==> config.mk <==
export PLATFORM = ihp-sg13g2
export DESIGN_NAME = fsm_sequencer
export DESIGN_NICKNAME = d
export VERILOG_FILES = /design/src/rtl/fsm_seq_pkg.sv /design/src/rtl/fsm_sequencer.sv
export SDC_FILE = /design/constraint.sdc
export NUM_CORES = 1
export LEC_CHECK = 0
export CAP_MARGIN = 20
export CORE_MARGIN = 30
export CORE_UTILIZATION = 40
export CTS_BUF_LIST = sg13g2_buf_8
export CTS_CLUSTER_DIAMETER = 50
export CTS_CLUSTER_SIZE = 8
export DETAILED_ROUTE_END_ITERATION = 10
export DONT_BUFFER_PORTS = 1
export GPL_TIMING_DRIVEN = 0
export SLEW_MARGIN = 5
export SYNTH_ARGS = -nofsm -noshare
export SYNTH_HDL_FRONTEND = slang
export SYNTH_SLANG_ARGS = --single-unit
export TNS_END_PERCENT = 30
==> constraint.sdc <==
create_clock -name CLK -period 2.5 [get_ports CLK]
set_input_delay 0.375 -clock CLK [delete_from_list [all_inputs] [get_ports CLK]]
set_output_delay 0.375 -clock CLK [all_outputs]
set_load 0.03 [all_outputs]
==> src/rtl/fsm_seq_pkg.sv <==
// Shared types for the run sequencer and its downstream timer.
package fsm_seq_pkg;

    localparam int TMR_N_DEFAULT = 256;

    typedef enum logic [2:0] {
        S_IDLE,
        S_ARM,
        S_WAIT,
        S_CLEAR,
        S_FINISH,
        S_FAULT
    } seq_state_t;

    typedef struct packed {
        logic tmr_start;
        logic tmr_clear;
        logic busy;
        logic done;
        logic err;
    } seq_out_t;

    // Moore output decode, applied to the state being entered so outputs are registered
    function automatic seq_out_t seq_outs(input seq_state_t s);
        seq_out_t o;
        o = '0;
        case (s)
            S_ARM:    begin o.tmr_start = 1'b1; o.busy = 1'b1; end
            S_WAIT:   o.busy = 1'b1;
            S_CLEAR:  begin o.tmr_clear = 1'b1; o.busy = 1'b1; end
            S_FINISH: begin o.done = 1'b1; o.busy = 1'b1; end
            S_FAULT:  begin o.err = 1'b1; o.tmr_clear = 1'b1; o.busy = 1'b1; end
            default:  o = '0;
        endcase
        return o;
    endfunction

endpackage

==> src/rtl/fsm_sequencer.sv <==
// Runs the downstream timer CYCLES times back to back, with abort, watchdog fault and run count.
module fsm_sequencer
    import fsm_seq_pkg::*;
#(
    parameter int N       = TMR_N_DEFAULT,
    parameter int RUNS_W  = 4,
    parameter int TIMEOUT = N + 8
) (
    input  logic              CLK,
    input  logic              RESET,
    input  logic              GO,
    input  logic [RUNS_W-1:0] CYCLES,
    input  logic              ABORT,
    input  logic              CLR_ERR,
    input  logic              TMR_READY,
    output logic              TMR_START,
    output logic              TMR_CLEAR,
    output logic              BUSY,
    output logic              DONE,
    output logic              ERR,
    output logic [RUNS_W-1:0] RUNS
);

    localparam int WC_W = $clog2(TIMEOUT + 1);
    localparam logic [WC_W-1:0] WC_LAST = WC_W'(TIMEOUT - 1);

    seq_state_t        state;
    seq_out_t          outs;
    logic [RUNS_W-1:0] target;
    logic              abort_f;
    logic [WC_W-1:0]   wcnt;
    logic [RUNS_W:0]   runs_nx;

    // extra bit catches the all-ones case so the count saturates instead of wrapping
    assign runs_nx = {1'b0, RUNS} + (RUNS_W + 1)'(1);

    always_ff @(posedge CLK or posedge RESET) begin
        if (RESET) begin
            state   <= S_IDLE;
            outs    <= '0;
            RUNS    <= '0;
            target  <= '0;
            abort_f <= 1'b0;
            wcnt    <= '0;
        end else begin
            case (state)
                S_IDLE: if (GO) begin
                    RUNS    <= '0;
                    abort_f <= 1'b0;
                    if (CYCLES != '0) begin
                        target <= CYCLES;
                        state  <= S_ARM;
                        outs   <= seq_outs(S_ARM);
                    end else begin
                        state <= S_FINISH;
                        outs  <= seq_outs(S_FINISH);
                    end
                end
                S_ARM: begin
                    if (ABORT) abort_f <= 1'b1;
                    wcnt  <= '0;
                    state <= S_WAIT;
                    outs  <= seq_outs(S_WAIT);
                end
                S_WAIT: begin
                    if (ABORT) abort_f <= 1'b1;
                    wcnt <= wcnt + WC_W'(1);
                    if (TMR_READY) begin
                        state <= S_CLEAR;
                        outs  <= seq_outs(S_CLEAR);
                    end else if (wcnt == WC_LAST) begin
                        state <= S_FAULT;
                        outs  <= seq_outs(S_FAULT);
                    end
                end
                S_CLEAR: begin
                    if (!runs_nx[RUNS_W]) RUNS <= runs_nx[RUNS_W-1:0];
                    if (runs_nx == {1'b0, target} || abort_f) begin
                        state <= S_FINISH;
                        outs  <= seq_outs(S_FINISH);
                    end else begin
                        state <= S_ARM;
                        outs  <= seq_outs(S_ARM);
                    end
                end
                S_FINISH: begin
                    state <= S_IDLE;
                    outs  <= seq_outs(S_IDLE);
                end
                S_FAULT: if (CLR_ERR) begin
                    state <= S_IDLE;
                    outs  <= seq_outs(S_IDLE);
                end
                default: begin
                    state <= S_IDLE;
                    outs  <= seq_outs(S_IDLE);
                end
            endcase
        end
    end

    assign TMR_START = outs.tmr_start;
    assign TMR_CLEAR = outs.tmr_clear;
    assign BUSY      = outs.busy;
    assign DONE      = outs.done;
    assign ERR       = outs.err;

endmodule

==> results of run 1 <==
## power breakdown
group,total (W),switching (W),internal (W)
logic,0.000534,0.000287,0.000246
registers,0.000874,0.000127,0.000747
clock network,0.000255,0.000105,0.000150
## cell families after synthesis
| group | count (synthesis) | share of synthesized area [%] |
|---|---|---|
| mux | 3 | 1.92 |
| flops | 26 | 45.0 |
| simple gates | 75 | 24.5 |
| buf+inv | 19 | 6.28 |
| xor+xnor | 2 | 1.03 |
| compound gates | 60 | 21.3 |
## critical path, cell delays in order, from the launching register on
cell and delay (ps):
dfrbpq_1 190, buf_8 80, or2_1 90, buf_8 70, buf_1 170, nor2_2 80
a221oi_1 370, nand2_2 190, mux2_1 160
## layer usage
| layer | up-vias | share of wire (%) | routed length, um |
|---|---|---|---|
| Metal1 | 708 | - | - |
| Metal2 | 615 | 52 | 2760 |
| Metal3 | 30 | 46 | 2430 |
| Metal4 | 2 | 2.5 | 133 |
| Metal5 | - | 0.15 | 8 |
## placed cells by master, fill, tap and decap left out, drive strengths merged
cell	count
o21ai	27
buf	27
dfrbpq	26
a21oi	14
nor2	13
nand2	13
inv	11
a22oi	9
and2	9
nand2b	9
nor2b	7
a21o	7
nor3	5
nand3	4
and3	3
nand4	3
mux2	3
a221oi	3
or2	2
nand3b	2
xor2	2
nor4	2
and4	1
or4	1
or3	1
## area by class of cell
type,count,area (um^2)
fillers,440,3900
multi-input cells,140,1380
flip-flops and latches,26,1270
plain buffers,10,129
clock buffers,5,118
repair buffers,12,87.1
inverters,9,49.0
clock inverters,2,10.9
## through the flow
step	util (%)	hold slack [ps]	power, W	instance area (um^2)	setup WS [ps]
2_1_floorplan	-	282	0.00127	2830	1300
3_3_place_gp	40.8	298	0.00139	2830	1130
3_5_place_dp	42.0	315	0.00141	2920	970
4_1_cts	43.9	325	0.00167	3050	958
5_1_grt	43.9	344	0.00176	3050	803
6_report	43.9	325	0.00166	3050	971
## sequential cells by signal (all words and copies together) (netlist names)
signal     cells
TMR_START      1
abort_f        1
ERR            1
target         4
DONE           1
wcnt           9
state          3
BUSY           1
TMR_CLEAR      1
RUNS           4
## worst paths after layout
path                               start        end  cells past startpoint
worst min-delay path             abort_f    abort_f                      2
min in group asynchronous          RESET    wcnt[0]                      3
max in group asynchronous          RESET  TMR_CLEAR                      3
worst max-delay path            state[2]  TMR_CLEAR                      8
worst max register to register  state[2]  TMR_CLEAR                      8
worst min register to register   abort_f    abort_f                      2
==> results.py, run 1 <==
metrics = {
    "grt": {
        "grt_usage_pct": 3.57,
        "grtUsagemetal4_pct": 0,
        "top_usage_layer": "Metal2",
        "grt_pass1_vias": 1381,
        "use_metal2_pct": 8.58,
        "grtUsagemetal3_pct": 5.98,
        "overflow": 0,
        "grt_pass1_wl_um": 8550,
        "grt_max_degree": 9,
        "antenna_found_initial": 0,
    },
    "routing": {
        "ant_nets": 0,
        "dr.pass1.iters": 4,
        "avgViaCountPerCell": 6.64,
        "drtIter0Drc": 74,
        "wl_per_cell_um": 26.1,
        "drc": 0,
        "dr_total_vias": 1355,
        "routed_wl_um": 5330,
    },
    "sta": {
        "finalMaxSlewViolations": 0,
        "finalHoldViolCount": 0,
        "setup-tns-final_ps": 0,
        "max_freq_mhz": 654,
        "layout_min_cycle_time_ps": 1530,
        "fin_crit_sh_pct": 61.2,
        "tightest_slew_ps": 418,
        "slew_headroom_pct": 83.3,
        "clock_skew_ps": 4.45,
        "fanout_violations": 0,
        "rsz0062_at_grt": "no",
        "finalSetupViolCount": 0,
    },
    "critical_path": {
        "crit_required_ps": 2530,
        "crit_path_end_kind": "flip-flop",
        "cp_max_fo": 8,
        "startpoint_type": "flip-flop",
        "cp.arrival_ps": 1560,
        "criticalPathCategory": "reg -> reg",
        "regToRegSetupSlack_ps": 970,
    },
    "power": {
        "max-vdd-ir-drop_mv": 2.60,
        "powerDensity_mw_per_mm2": 546,
        "power_leakage_nw": 254,
    },
    "cts": {
        "cts_root_buffer": "buf_8",
        "cts.sinks": 26,
        "hold_buffers": 0,
        "postCtsSetupRepairBufs": 0,
        "clk_path_buf_depth": 2,
        "clock_latency_ps": 150,
        "cts_resized": 0,
        "clkTransAtPathRegs_ps": 30,
        "cts_tree": "done",
        "cts_htree_levels": 2,
        "cts_buffers": 5,
    },
    "die": {
        "fp-row-count": 22,
        "core_mm2": 0.00695,
        "start_util_pct": 40.8,
        "die-height_um": 144,
        "die_w_um": 144,
        "dieArea_mm2": 0.0208,
        "tap_cells": 0,
        "pin_count": 19,
    },
    "placed_design": {
        "placed_cells": 197,
        "dp.final_hpwl_um": 4070,
        "io_buffers": 0,
        "gp_congestion": 0.476,
    },
    "min_path": {
        "hp-class": "reg -> reg",
    },
    "yosys": {
        "synth_area_leaders": "dfrbpq_1 45%, o21ai_1 8.7%, a21oi_1 4.5%",
        "synth_warnings": 1,
        "syn_nets": 195,
        "synth_common_cells": "27 x o21ai_1, 26 x dfrbpq_1, 14 x a21oi_1",
        "ys_seq_area_share_pct": 45.0,
        "netlist_area_mm2": 0.00283,
        "yosysTopAreaCell": "dfrbpq_1",
        "ys_seq_elements": 26,
        "syn_avg_cell_area_um2": 15.3,
        "synth_cells": 185,
        "synth_most_common_cell": "o21ai_1",
        "ys.flop_type": "dfrbpq_1",
        "yosysUniqueCellTypes": 30,
        "synth_top_area_share_pct": 45.0,
    },
    "cells_and_area": {
        "antennaDiodeCount": 0,
        "finalNonFillerCells": 204,
        "fin_nets": 214,
        "drive_gt1_share_pct": 5.88,
        "syn_to_final_growth_pct": 7.63,
    },
    "job": {
        "timing.max_cap.violations": 0,
    },
    "status": {
        "status": "finished, final reports clean",
    },
}
No activity file was read; power rests on OpenSTA's default activity.
==> run 2, diff against run 1 <==
==> constraint.sdc (replaced) <==
create_clock -name CLK -period 1.43 [get_ports CLK]
set_input_delay 0.2145 -clock CLK [delete_from_list [all_inputs] [get_ports CLK]]
set_output_delay 0.2145 -clock CLK [all_outputs]
set_load 0.03 [all_outputs]
==> run 2 against run 1 <==
  * Sequential share of layout area shrank 0.35 points
  * Worst setup slack got worse by 790 ps
  * Utilization up 0.37 points
  * Wire length is 0.43% higher
  * Combinational power increased by 80%
  * Via count grew 0.89%
  * Global-route usage hardly changed
  * Hold slack lost 140 ps
  * Critical path type unchanged
  * Sequential power increased by 75%
  * Clock power rose by 76%
==> results.py, run 2 (synthesized netlist as in run 1, its figures left out) <==
metrics = {
    "die": {
        "dieArea_mm2": 0.0208,
        "start_util_pct": 40.8,
        "tap_cells": 0,
        "pin_count": 19,
        "core_mm2": 0.00695,
        "die_w_um": 144,
        "fp-row-count": 22,
        "die-height_um": 144,
    },
    "min_path": {
        "whs_path_depth": 2,
        "hp-class": "in -> reg",
    },
    "routing": {
        "wl_per_cell_um": 25.8,
        "avgViaCountPerCell": 6.60,
        "drtIter0Drc": 65,
        "routed_wl_um": 5350,
        "ant_nets": 0,
        "dr_total_vias": 1367,
        "drc": 0,
        "dr.pass1.iters": 4,
    },
    "placed_design": {
        "place_area_mm2": 0.00292,
        "dp.final_hpwl_um": 4070,
        "placed_cells": 197,
        "pre_cts_slack_ps": -99.9,
        "gp_congestion": 0.476,
        "io_buffers": 0,
    },
    "cells_and_area": {
        "final_area_mm2": 0.00307,
        "largest_reg_flops": 9,
        "antennaDiodeCount": 0,
        "drive_gt1_share_pct": 6.76,
        "final_cell_mix": "27 x o21ai_1, 26 x dfrbpq_1, 19 x buf_1",
        "finalNonFillerCells": 207,
        "final_core_util_pct": 44.2,
        "fillers": 437,
        "fin_nets": 217,
        "reg.largest.list": "wcnt: 9 flops, RUNS: 4 flops, target: 4 flops",
        "syn_to_final_growth_pct": 8.53,
        "largest_register": "wcnt",
        "final_common_cell": "o21ai_1",
    },
    "cts": {
        "cts_buffers": 5,
        "clock_latency_ps": 150,
        "cts_htree_levels": 2,
        "cts_root_buffer": "buf_8",
        "clkTransAtPathRegs_ps": 30,
        "clk_path_buf_depth": 2,
        "cts_tree": "done",
        "cts.sinks": 26,
    },
    "sta": {
        "layout_min_cycle_time_ps": 1250,
        "fin_ws_ps": 178,
        "fin_crit_sh_pct": 87.5,
        "slew_headroom_pct": 89.3,
        "finalSetupViolCount": 0,
        "clock_skew_ps": 4.67,
        "rsz0062_at_grt": "no",
        "tightest_slew_ps": 269,
        "max_freq_mhz": 799,
        "finalHoldViolCount": 0,
        "finalMaxSlewViolations": 0,
        "fanout_violations": 0,
    },
    "grt": {
        "overflow": 0,
        "grt_pass1_wl_um": 8590,
        "grt_pass1_vias": 1392,
        "antenna_found_initial": 0,
        "grt_max_degree": 9,
        "grt_usage_pct": 3.59,
    },
    "critical_path": {
        "crit_family": "buffers and inverters",
        "crit_required_ps": 1460,
        "startpoint_type": "flip-flop",
        "crit_cells": 9,
        "path_cells": "buf_8 > or2_1 > buf_8 > buf_2 > nor3_1 > a221oi_1 > buf_2 > nand2_2 > mux2_1",
        "criticalPathCategory": "reg -> reg",
        "rr_worst_depth": 9,
        "r2r_end": "TMR_CLEAR",
        "crit_path_end_kind": "flip-flop",
        "cp_max_fo": 8,
        "cpMaxStageDelayCell": "dfrbpq_1",
        "worstSetupStartpoint": "state[2]",
        "crit_path_end": "TMR_CLEAR",
        "cpPeakStageDelay_ps": 180,
        "regToRegSetupSlack_ps": 180,
        "cp.arrival_ps": 1280,
        "critical_path_buf_inv_count": 4,
        "worstReg2RegStart": "state[2]",
    },
    "power": {
        "powerDensity_mw_per_mm2": 956,
        "power_leakage_nw": 253,
        "max-vdd-ir-drop_mv": 4.56,
        "total_power_w": 0.00294,
    },
    "status": {
        "status": "finished, final reports clean",
    },
    "job": {
        "timing.max_cap.violations": 0,
    },
}
## run 2: changes by cell type in the layout (fill, tap and decap cells not counted)
| cell | previous run | this run |
|---|---|---|
| buf_2 | 0 | 2 |
| buf_1 | 18 | 19 |
## run 2: stage by stage
step,hold slack [ps],TNS [ps]
6_report,189,0
5_1_grt,184,0
4_1_cts,180,0
3_5_place_dp,315,-376
3_3_place_gp,298,0
2_1_floorplan,282,0
## run 2: layout make-up
type,count,area [um^2],area share [%]
timing repair buffer,15,112,3.66
sequential,26,1270,41.5
multi-input combinational,140,1380,44.9
buffer,10,129,4.19
clock buffer,5,118,3.84
inverter,9,49.0,1.59
clock inverter,2,10.9,0.354
## run 2: repair_timing
item / CTS / global route
resized for setup: 0 / 1
hold buffers: 0 / 0
pin swaps: 1 / 0
cloned: 0 / 0
endpoints found under the setup margin: 5 / 2
setup buffers: 3 / 0
## run 2: worst min-delay path by stage
stage,start,end,slack [ps]
3_3_place_gp,target[1],target[1],300
3_5_place_dp,abort_f,abort_f,310
6_report,ABORT,abort_f,190
4_1_cts,ABORT,abort_f,180
5_1_grt,CYCLES[2],target[2],180
2_1_floorplan,abort_f,abort_f,280
## run 2: per-layer routing
| metal | up-vias | wire [um] | track usage [%] |
|---|---|---|---|
| Metal1 | 716 | - | - |
| Metal2 | 618 | 2760 | 8.62 |
| Metal5 | - | 0 | 0 |
| Metal3 | 33 | 2440 | 6.00 |
| Metal4 | 0 | 149 | 0 |
## run 2: report_power, final
group	total, W	switching (W)	internal [W]
clock	0.000448	0.000185	0.000263
sequential	0.00153	0.000222	0.00131
combinational	0.000960	0.000508	0.000452
==> run 3, diff against run 2 <==
--- a/config.mk
+++ b/config.mk
@@ -8,7 +8,7 @@
 export CAP_MARGIN = 20
 export CORE_MARGIN = 30
 export CORE_UTILIZATION = 40
-export CTS_BUF_LIST = sg13g2_buf_8
+export CTS_BUF_LIST = sg13g2_buf_4 sg13g2_buf_8 sg13g2_buf_16
 export CTS_CLUSTER_DIAMETER = 50
 export CTS_CLUSTER_SIZE = 8
 export DETAILED_ROUTE_END_ITERATION = 10
==> run 3 against run 2 <==
  * Non-clock buffer count is the same
  * Register-to-register slack hardly changed
  * Count of clock-buffer cells in the layout unchanged
  * Hold slack lost 55 ps
  * Wire length up 0.95%
  * Largest power group unchanged
  * Highest routed layer unchanged
==> results.py, run 3 (synthesized netlist as in run 1, its figures left out) <==
metrics = {
    "status": {
        "status": "finished, final reports clean",
    },
    "placed_design": {
        "dp.final_hpwl_um": 4070,
        "io_buffers": 0,
        "gp_congestion": 0.476,
        "place_area_mm2": 0.00292,
    },
    "routing": {
        "drc": 0,
        "drtIter0Drc": 74,
        "routed_wl_um": 5400,
        "ant_nets": 0,
        "wl_per_cell_um": 26.1,
        "avgViaCountPerCell": 6.59,
        "dr.pass1.iters": 4,
        "dr_total_vias": 1365,
    },
    "power": {
        "max-vdd-ir-drop_mv": 4.04,
        "total_power_w": 0.00279,
        "power_leakage_nw": 253,
        "powerDensity_mw_per_mm2": 922,
    },
    "critical_path": {
        "crit_path_end_kind": "flip-flop",
        "criticalPathCategory": "reg -> reg",
        "cp.arrival_ps": 1350,
        "crit_required_ps": 1520,
        "startpoint_type": "flip-flop",
        "cp_max_fo": 8,
    },
    "sta": {
        "worst_hold_slack_ps": 134,
        "layout_min_cycle_time_ps": 1260,
        "clock_skew_ps": 11.0,
        "tightest_slew_ps": 272,
        "fin_crit_sh_pct": 87.8,
        "slew_headroom_pct": 89.2,
        "rsz0062_at_grt": "no",
        "finalHoldViolCount": 0,
        "fanout_violations": 0,
        "finalMaxSlewViolations": 0,
        "finalSetupViolCount": 0,
        "max_freq_mhz": 797,
    },
    "cells_and_area": {
        "final_cell_mix": "27 x o21ai_1, 26 x dfrbpq_1, 19 x buf_1",
        "final_area_mm2": 0.00303,
        "final_common_cell": "o21ai_1",
        "antennaDiodeCount": 0,
        "drive_gt1_share_pct": 6.76,
        "regArea_mm2": 0.00127,
        "fin_nets": 217,
        "final_core_util_pct": 43.6,
        "largest_register": "wcnt",
        "syn_to_final_growth_pct": 6.92,
        "reg.largest.list": "wcnt: 9 flops, RUNS: 4 flops, target: 4 flops",
        "multi_input_area_mm2": 0.00138,
        "fillers": 446,
        "largest_reg_flops": 9,
    },
    "cts": {
        "clkTransAtPathRegs_ps": 60,
        "clock_latency_ps": 200,
        "clk_path_buf_depth": 2,
        "cts.sinks": 26,
        "cts_htree_levels": 2,
        "cts_buffers": 5,
        "cts_tree": "done",
        "hold_buffers": 0,
        "cts_root_buffer": "buf_4",
    },
    "die": {
        "core_mm2": 0.00695,
        "start_util_pct": 40.8,
        "die_w_um": 144,
        "tap_cells": 0,
        "pin_count": 19,
        "fp-row-count": 22,
        "dieArea_mm2": 0.0208,
        "die-height_um": 144,
    },
    "grt": {
        "grt_pass1_vias": 1387,
        "grt_usage_pct": 3.57,
        "grt_pass1_wl_um": 8610,
        "overflow": 0,
        "grt_max_degree": 9,
        "antenna_found_initial": 0,
    },
    "job": {
        "timing.max_cap.violations": 0,
    },
    "min_path": {
        "hp-class": "in -> reg",
    },
}
-- run 3: changes by cell type in the layout (fill, tap and decap cells not counted) --
cell / previous run / this run
buf_4: 1 / 6
buf_8: 8 / 3
-- run 3: cell type report --
cell class	instances	area share (%)
Multi-Input combinational cell	140	45.6
Inverter	9	1.62
Buffer	10	4.26
Timing Repair Buffer	15	3.72
Clock inverter	2	0.360
Sequential cell	26	42.1
Clock buffer	5	2.40
-- run 3: power breakdown --
part           switching, W  internal, W
registers          0.000224      0.00130
logic              0.000515     0.000452
clock network      0.000166     0.000134
total              0.000906      0.00189
-- run 3: worst paths after layout --
kind / from / endpoint / slack, ps / cells after the start
max in group asynchronous: RESET / TMR_CLEAR / 860 / 3
worst min-delay path: ABORT / abort_f / 130 / 2
min in group asynchronous: RESET / wcnt[0] / 420 / 3
worst max register to register: wcnt[0] / wcnt[8] / 170 / 6
worst max-delay path: wcnt[0] / wcnt[8] / 170 / 6
worst min register to register: abort_f / abort_f / 330 / 2
-- run 3: critical path: stages, from the launching register on --
cell	delay, ps
dfrbpq_1	270
and4_1	190
buf_1	130
nand4_1	260
nor4_1	180
a21oi_1	60
nand2_1	50
-- run 3: stage by stage --
step | setup TNS, ps | setup WS [ps] | instances
after floorplan | 0 | 240 | 185
after global placement | 0 | 62.6 | 185
after detailed placement | -376 | -99.9 | 197
after CTS | 0 | 95.9 | 207
after global routing | 0 | 68.7 | 207
final | 0 | 175 | 207
-- run 3: layer usage --
metal	wire (um)	vias to the layer above	GRT usage, %
Metal4	86	0	0
Metal1	-	717	-
Metal2	2880	622	8.79
Metal3	2430	26	5.80
Metal5	0	-	0
-- run 3: repair_timing --
| item | in CTS | in global routing |
|---|---|---|
| setup buffers | 3 | 0 |
| pin swaps | 1 | 0 |
| endpoints found under the setup margin | 5 | 2 |
| gates resized for setup | 0 | 1 |
